<file path="src/rtl/serial_pkg.sv">
// Shared definitions for the serial adder front end: feeder FSM states, default operand width, FIFO entry sizing.
package serial_pkg;

   localparam int SER_WIDTH = 4;

   typedef enum logic [1:0] {
      ST_IDLE  = 2'd0,
      ST_SHIFT = 2'd1,
      ST_GAP   = 2'd2
   } feeder_state_t;

   // Each FIFO entry holds {cin, b, a}.
   function automatic int entry_width(input int width);
      return 2 * width + 1;
   endfunction

endpackage

</file>
<file path="src/rtl/serial_feeder_fifo.sv">
// Synchronous FIFO, read data combinational from head; 1-cycle push-to-visible latency.
// Push ignored when full, pop ignored when empty; simultaneous push/pop keeps the count.
module serial_feeder_fifo #(
   parameter int DEPTH = 2,
   parameter int DW    = 9
) (
   input  logic          clk,
   input  logic          rst,
   input  logic          i_push,
   input  logic [DW-1:0] i_push_dat,
   input  logic          i_pop,
   output logic [DW-1:0] o_pop_dat,
   output logic          o_full,
   output logic          o_empty
);
   localparam int AW = $clog2(DEPTH);

   logic [DW-1:0] r_mem [DEPTH];
   logic [AW:0]   r_wr_ptr;
   logic [AW:0]   r_rd_ptr;
   logic          w_wr;
   logic          w_rd;

   // Extra pointer MSB distinguishes full from empty when the indices match.
   assign o_empty   = (r_wr_ptr == r_rd_ptr);
   assign o_full    = (r_wr_ptr[AW] != r_rd_ptr[AW]) && (r_wr_ptr[AW-1:0] == r_rd_ptr[AW-1:0]);
   assign w_wr      = i_push && !o_full;
   assign w_rd      = i_pop && !o_empty;
   assign o_pop_dat = r_mem[r_rd_ptr[AW-1:0]];

   always_ff @(posedge clk or negedge rst) begin
      if (!rst) begin
         r_wr_ptr <= '0;
         r_rd_ptr <= '0;
      end else begin
         if (w_wr) r_wr_ptr <= r_wr_ptr + 1'b1;
         if (w_rd) r_rd_ptr <= r_rd_ptr + 1'b1;
      end
   end

   always_ff @(posedge clk) begin
      if (w_wr) r_mem[r_wr_ptr[AW-1:0]] <= i_push_dat;
   end

endmodule

</file>
<file path="src/rtl/serial_operand_feeder.sv">
// Buffers operand pairs and streams them LSB-first with first/last framing and GAP idle cycles between words;
// bit 0 appears one edge after the push edge, ser_en=0 freezes the serial side. `SERIAL_FEEDER_STATS_EN adds word_count.
module serial_operand_feeder
   import serial_pkg::*;
#(
   parameter int WIDTH = SER_WIDTH,
   parameter int DEPTH = 2,
   parameter int GAP   = 1
) (
   input  logic             clk,
   input  logic             rst,
   input  logic             in_valid,
   output logic             in_ready,
   input  logic [WIDTH-1:0] in_a,
   input  logic [WIDTH-1:0] in_b,
   input  logic             in_cin,
   input  logic             ser_en,
   output logic             ser_valid,
   output logic             ser_a,
   output logic             ser_b,
   output logic             ser_cin,
   output logic             ser_first,
   output logic             ser_last
`ifdef SERIAL_FEEDER_STATS_EN
   ,
   output logic [15:0]      word_count
`endif
);
   localparam int EW = entry_width(WIDTH);
   localparam int BW = $clog2(WIDTH);
   localparam int GW = (GAP > 1) ? $clog2(GAP) : 1;
   localparam logic [BW-1:0] BIT_LAST = BW'(WIDTH - 1);
   localparam logic [GW-1:0] GAP_LAST = GW'((GAP > 0) ? GAP - 1 : 0);

   logic          w_full;
   logic          w_empty;
   logic          w_pop;
   logic          w_at_last;
   logic          w_gap_done;
   logic [EW-1:0] w_head;

   feeder_state_t    r_state;
   logic [WIDTH-1:0] r_sa;
   logic [WIDTH-1:0] r_sb;
   logic [BW-1:0]    r_bit_cnt;
   logic [GW-1:0]    r_gap_cnt;
   logic             r_valid;
   logic             r_cin;
   logic             r_first;
   logic             r_last;

   serial_feeder_fifo #(
      .DEPTH (DEPTH),
      .DW    (EW)
   ) u_fifo (
      .clk        (clk),
      .rst        (rst),
      .i_push     (in_valid),
      .i_push_dat ({in_cin, in_b, in_a}),
      .i_pop      (w_pop),
      .o_pop_dat  (w_head),
      .o_full     (w_full),
      .o_empty    (w_empty)
   );

   assign in_ready   = !w_full;
   assign w_at_last  = (r_state == ST_SHIFT) && (r_bit_cnt == BIT_LAST);
   assign w_gap_done = (r_state == ST_GAP) && (r_gap_cnt == GAP_LAST);
   // Every word boundary that may pull the next pair straight into the shifter.
   assign w_pop = ser_en && !w_empty &&
                  ((r_state == ST_IDLE) || w_gap_done || (w_at_last && (GAP == 0)));

   always_ff @(posedge clk or negedge rst) begin
      if (!rst) begin
         r_state   <= ST_IDLE;
         r_sa      <= '0;
         r_sb      <= '0;
         r_bit_cnt <= '0;
         r_gap_cnt <= '0;
         r_valid   <= 1'b0;
         r_cin     <= 1'b0;
         r_first   <= 1'b0;
         r_last    <= 1'b0;
      end else if (ser_en) begin
         if (w_pop) begin
            r_state   <= ST_SHIFT;
            r_sa      <= w_head[WIDTH-1:0];
            r_sb      <= w_head[2*WIDTH-1:WIDTH];
            r_cin     <= w_head[2*WIDTH];
            r_bit_cnt <= '0;
            r_valid   <= 1'b1;
            r_first   <= 1'b1;
            r_last    <= 1'b0;
         end else begin
            case (r_state)
               ST_SHIFT: begin
                  if (w_at_last) begin
                     r_state   <= (GAP != 0) ? ST_GAP : ST_IDLE;
                     r_gap_cnt <= '0;
                     r_sa      <= '0;
                     r_sb      <= '0;
                     r_valid   <= 1'b0;
                     r_cin     <= 1'b0;
                     r_first   <= 1'b0;
                     r_last    <= 1'b0;
                  end else begin
                     r_sa      <= r_sa >> 1;
                     r_sb      <= r_sb >> 1;
                     r_bit_cnt <= r_bit_cnt + 1'b1;
                     r_cin     <= 1'b0;
                     r_first   <= 1'b0;
                     r_last    <= ((r_bit_cnt + 1'b1) == BIT_LAST);
                  end
               end
               ST_GAP: begin
                  if (w_gap_done) r_state <= ST_IDLE;
                  else            r_gap_cnt <= r_gap_cnt + 1'b1;
               end
               default: r_state <= ST_IDLE;
            endcase
         end
      end
   end

   assign ser_valid = r_valid;
   assign ser_a     = r_sa[0];
   assign ser_b     = r_sb[0];
   assign ser_cin   = r_cin;
   assign ser_first = r_first;
   assign ser_last  = r_last;

`ifdef SERIAL_FEEDER_STATS_EN
   logic [15:0] r_word_count;

   always_ff @(posedge clk or negedge rst) begin
      if (!rst)                r_word_count <= '0;
      else if (ser_en && r_last) r_word_count <= r_word_count + 16'd1;
   end

   assign word_count = r_word_count;
`endif

endmodule

</file>
<file path="config.mk">
export PLATFORM = asap7
export DESIGN_NAME = serial_operand_feeder
export DESIGN_NICKNAME = d
export VERILOG_FILES = /design/src/rtl/serial_pkg.sv /design/src/rtl/serial_feeder_fifo.sv /design/src/rtl/serial_operand_feeder.sv
export SDC_FILE = /design/constraint.sdc
export NUM_CORES = 1
export LEC_CHECK = 0
export BUFFER_PORTS_ARGS = -buffer_cell BUFx2_ASAP7_75t_R
export CAP_MARGIN = 15
export CORE_ASPECT_RATIO = 0.75
export CORE_MARGIN = 1.2
export CORE_UTILIZATION = 63
export CORNER = BC
export CTS_CLUSTER_DIAMETER = 15
export CTS_CLUSTER_SIZE = 16
export DETAILED_ROUTE_END_ITERATION = 10
export GPL_ROUTABILITY_DRIVEN = 0
export GPL_TIMING_DRIVEN = 0
export PLACE_DENSITY = 0.85
export SLEW_MARGIN = 20
export SYNTH_ARGS = -nofsm -noshare
export SYNTH_HDL_FRONTEND = slang
export SYNTH_SLANG_ARGS = --single-unit
</file>
<file path="constraint.sdc">
# times in ps, capacitances in fF
create_clock -name clk -period 317 [get_ports clk]
set_input_delay 31.7 -clock clk [delete_from_list [all_inputs] [get_ports clk]]
set_output_delay 31.7 -clock clk [all_outputs]
set_load 2 [all_outputs]
</file>
Word level (Yosys, flattened, before mapping)
Memory sizes are Yosys's and may differ from the RTL's. Cells that the tools add are included.

Memories: 1. Bits in writable memories: 18. Register bits after elaboration: 21. Input port bits: 13. Output and inout port bits: 7. Logic and storage cells: 75.

Memory list: u_fifo.r_mem (depth 2, width 9, rd ports 1, clocked after Yosys merged registers in 0, write ports 1, line serial_feeder_fifo.sv:18) `logic [DW-1:0] r_mem [DEPTH];`.

Equal/unequal tests: 12. Bitwise operators: 2. Add/subtract/negate cells: 4. Reductions and logical operators: 19. Multiplexer cells: 26.

Operators by type and width (number): $mux 4 (4); $mux 1 (12); $mux 2 (6); $reduce_and 3->1 (3); $logic_and 1x1->1 (7); $add 2x1->2 const B (3); $eq 2x2->1 const B (3); $mux 3 (2); $ne 3x2->1 const B (2); $reduce_bool 2->1 (3); $reduce_and 5->1 (1); $ne 2x2->1 const B (2); $pmux 2 s2 (1); $eq 2x1->1 const B (1); $eq 2x2->1 (1); $logic_not 1->1 (2); $logic_not 2->1 (1); $ne 2x1->1 const B (1); $not 1->1 (2); $pmux 1 s2 (1); $reduce_and 2->1 (1); $add 1x1->1 const B (1); $eq 1x1->1 (1); $logic_or 1x1->1 (1); $ne 1x1->1 (1).

Depth between registers and ports, before layout
Depth after elaboration: 6. Mapped depth: 6.

Hierarchy
A second synthesis with hierarchy kept.

Cells, all modules: 205. Area, all modules: 30.093 um2.

Modules (own cells, without submodules): serial_feeder_fifo (times used 1, seq. area each 6.765 um2, cells an instance 123, area each 17.117 um2); serial_operand_feeder (times used 1, seq. area each 6.444 um2, cells an instance 82, area each 12.976 um2).

Worst setup path before layout
No wires, ideal clock.

Path kind: register -> register. Start point: reg u_fifo.r_rd_ptr[1]. End point: mem u_fifo.r_mem[0][2]. Slack: 150.3 ps. Setup time: 15.0 ps. Data arrival time: 151.7 ps. Cell stages (with the launch flop): 7. Path through: DFFASRHQNx1 XOR2x2 AO21x1 BUFx4f BUFx6f NAND2x1 OA21x2.

Cells in the longest elaborated chain, start to end: 6.

RTL lines: start, declared (line serial_feeder_fifo.sv:20) `logic [AW:0] r_rd_ptr;`; start signal, assigned (line serial_feeder_fifo.sv:37) `if (w_rd) r_rd_ptr <= r_rd_ptr + 1'b1;`; $ne 1x1->1 (line serial_feeder_fifo.sv:26) `assign o_full = (r_wr_ptr[AW] != r_rd_ptr[AW]) && (r_wr_ptr[AW-1:0] == r_rd_ptr[AW-1:0]);`; $logic_and 1x1->1 (line serial_feeder_fifo.sv:26); $logic_not 1->1 (line serial_feeder_fifo.sv:27) `assign w_wr = i_push && !o_full;`; $logic_and 1x1->1 (line serial_feeder_fifo.sv:27); $mux 1 (line serial_feeder_fifo.sv:42) `if (w_wr) r_mem[r_wr_ptr[AW-1:0]] <= i_push_dat;`; $mux 1 (implied by the code) (line serial_feeder_fifo.sv:42); end, declared (line serial_feeder_fifo.sv:18).

No other way between the ends.

Worst setup path in the final report
Start point: reg u_fifo.r_wr_ptr[0]. End point: out in_ready.

Cells in the longest elaborated chain, start to end: 3.

RTL lines: start, declared (line serial_feeder_fifo.sv:19) `logic [AW:0] r_wr_ptr;`; start signal, assigned (line serial_feeder_fifo.sv:36) `if (w_wr) r_wr_ptr <= r_wr_ptr + 1'b1;`; $eq 1x1->1 (line serial_feeder_fifo.sv:26); $logic_and 1x1->1 (line serial_feeder_fifo.sv:26); $logic_not 1->1 (line serial_operand_feeder.sv:66) `assign in_ready = !w_full;`; end, declared (line serial_operand_feeder.sv:13) `output logic in_ready,`.

No other way between the ends.

==> results_dict.tcl <==
set metrics [dict create \
    outcome "complete, no violations" \
    clkSinkCount 39 \
    via_per_inst 6.72 \
    period_minus_slack_ps 189 \
    relSlewSlack_pct 79.4 \
    wl_per_cell_um 1.69 \
    wl_um 454 \
    yosysSeqAreaShare_pct 48.7 \
    fp-row-count 20 \
    grt_pass1_vias 1710 \
    postCtsSetupBuffers 0 \
    die-area_sq_um 80.7 \
    setup_slack_ps 128 \
    synth_comb_area_leader "compound AO/OA/AOI/OAI gates" \
    grt_pass1_wl_um 768 \
    synth-xor-area-share_pct 3.60 \
    start_util_pct 67.0 \
    grt_util_all_layers_pct 7.40 \
    setup_tns_ps 0 \
    timing_worst_setup_path_type "flop to output port" \
    critPathSlowestCell "DFFASRHQNx1" \
    cap_violations 0 \
    worst_hold_path.num_cells 2 \
    grt_max_degree 22 \
    highest_layer "M5" \
    endpoint_kind "output port" \
    slowest_delay_ps 60 \
    syn_inst 181 \
    die_x_um 9.98 \
    pre_cts_slack_ps 142 \
    cp.arrival_ps 158 \
    fin_crit_sh_pct 59.8 \
    drcViolationCount 0 \
    hold_buffers 2 \
    hold_slack_ps 5.77 \
    drv_slew 0 \
    path_cells "XNOR2x2 > NAND2x1 > BUFx2" \
    clk_pin_slew_ps 25 \
    num_vias 1808 \
    ys_ff_latch 39 \
    powerDensity_mw_per_mm2 33900 \
    worstPathRequired_ps 285 \
    skew_ps 2.70 \
    max_freq_mhz 5280 \
    dp_hpwl_um 332 \
    finalHoldViolCount 0 \
    cts_max_level 2 \
    boundaryPins 20 \
    clk_latency_ps 39 \
    diodes 0 \
    m4_length_um 54 \
    place_inst 259 \
    syn2layout_area_growth_pct 15.6 \
    crit_path_max_fanout 5 \
    drtAntennaViolNets 0 \
    syn-cell-area_sq_um 27.1 \
    total_power_mw 1.06 \
    initialDrtViolationCount 46 \
    tightest_slew_ps 66.0 \
    nNetsFinal 241 \
    ys_types 28 \
    dieHeight_um 8.08 \
    dr_wl_m3_um 212 \
    place_area_sq_um 30.5 \
    rsz0062_at_grt "no" \
    numCtsBuffers 5 \
    fin_util_pct 77.4 \
    cts_tree "built" \
    peakVddDrop_mv 8.42 \
    avgSynthCellArea_sq_um 0.150 \
    drive_above_1_share_pct 36.7 \
    hp-class "input pin to flop" \
    overflow 0 \
    yosysWarnings 1 \
    core_area_sq_um 40.5 \
    ff2ff_path_depth 4 \
    fin_cells 269 \
    clockBufferDepth 2 \
    clockRootBuffer "BUFx2" \
    io_buffers 18 \
    synthAdderAreaFrac_pct 0 \
    startpoint_type "flop" \
    synth_compound_area_share_pct 23.4 \
    fin_area_sq_um 31.4 \
    wl_m2_um 170 \
    synthSimpleGateAreaFrac_pct 17.2 \
    cts_resized 0 \
    setup_viol 0 \
    firstDrtPassIters 4 \
    cellLeakagePower_nw 16.6 \
]
## critical path: cells and delay by family, from the launching register on
kind | cells | cell delay, ps
XOR/XNOR | 1 | 30
buffers and inverters | 1 | 17
flip-flops | 1 | 60
AND/OR/NAND/NOR | 1 | 11
## cells by family (layout without fill, tap and decap cells)
group / after synthesis / in the layout
compound gates: 59 / 59
xor+xnor: 6 / 6
buf+inv: 24 / 52
flops: 39 / 39
other cells: 1 / 21
simple gates: 52 / 52
## placed cells by master, fill, tap and decap left out, types with 3 or more instances in the layout
master / instances
AND2x2: 10
AND3x1: 5
AO21x1: 14
AOI21x1: 8
BUFx2: 29
BUFx4f: 3
BUFx6f: 3
DFFASRHQNx1: 21
DFFHQNx1: 18
INVx1: 13
NAND2x1: 24
OA211x2: 6
OA21x2: 22
OAI21x1: 5
OR3x1: 5
OR5x1: 4
TIEHIx1: 21
XOR2x2: 3
## per-layer routing
metal | global-route usage (%) | up-vias
M7 | 0 | -
M6 | 0 | 0
M5 | 3.01 | 0
M4 | 2.58 | 22
M3 | 13.8 | 135
M2 | 17.0 | 969
M1 | - | 682
## layout make-up
cell class | instances | area (sq um)
buffer | 11 | 1.33
clock buffer | 8 | 0.729
fill | 208 | 9.16
inverter | 13 | 0.569
multi-input combinational | 117 | 12.0
sequential | 39 | 13.2
tap | 40 | 1.17
tie | 21 | 0.919
timing repair buffer | 20 | 1.46
## Yosys cell counts, drive strengths merged
library cell,n,area share [%]
INV,13,2.1
DFFHQN,18,19
AO211,1,0.86
OAI22,2,1.1
OA211,6,2.6
NAND2,24,7.7
OR4,1,0.38
OR2,1,0.32
OAI21,5,2.1
XOR2,3,1.8
OA21,22,8.3
NOR2,2,0.64
AOI21,8,3.4
AO21,14,4.5
XNOR2,3,1.8
DFFASRHQN,21,29
AND3,5,1.6
OR5,4,1.7
OR3,5,1.6
AND2,10,3.2
BUF,11,4.9
AO22,1,0.48
TIEHI,1,0.16
## power breakdown
| group | switching (mW) | total, mW | internal (mW) |
|---|---|---|---|
| Clock | 0.0587 | 0.106 | 0.0470 |
| Combinational | 0.256 | 0.547 | 0.291 |
| Sequential | 0.0725 | 0.411 | 0.339 |
| Total | 0.388 | 1.06 | 0.677 |
## path summary, 6_finish.rpt
path	from	to	slack [ps]
setup / recovery	u_fifo.r_wr_ptr[0]	in_ready	128
hold / removal	in_a[2]	u_fifo.r_mem[1][2]	6
setup reg to reg	u_fifo.r_wr_ptr[0]	r_sa[0]	139
hold reg to reg	u_fifo.r_rd_ptr[1]	u_fifo.r_rd_ptr[1]	41
max in group asynchronous	rst	r_sa[1]	293
min in group asynchronous	rst	ser_valid	10
## registers in the layout, indices dropped and copies added (netlist names)
| register | flops |
|---|---|
| u_fifo.r_wr_ptr | 2 |
| r_bit_cnt | 2 |
| r_gap_cnt | 1 |
| r_sa | 4 |
| ser_valid | 1 |
| u_fifo.r_mem | 18 |
| u_fifo.r_rd_ptr | 2 |
| r_state | 2 |
| ser_last | 1 |
| ser_cin | 1 |
| ser_first | 1 |
| r_sb | 4 |
Note: power is estimated with default switching activity, not from simulation.
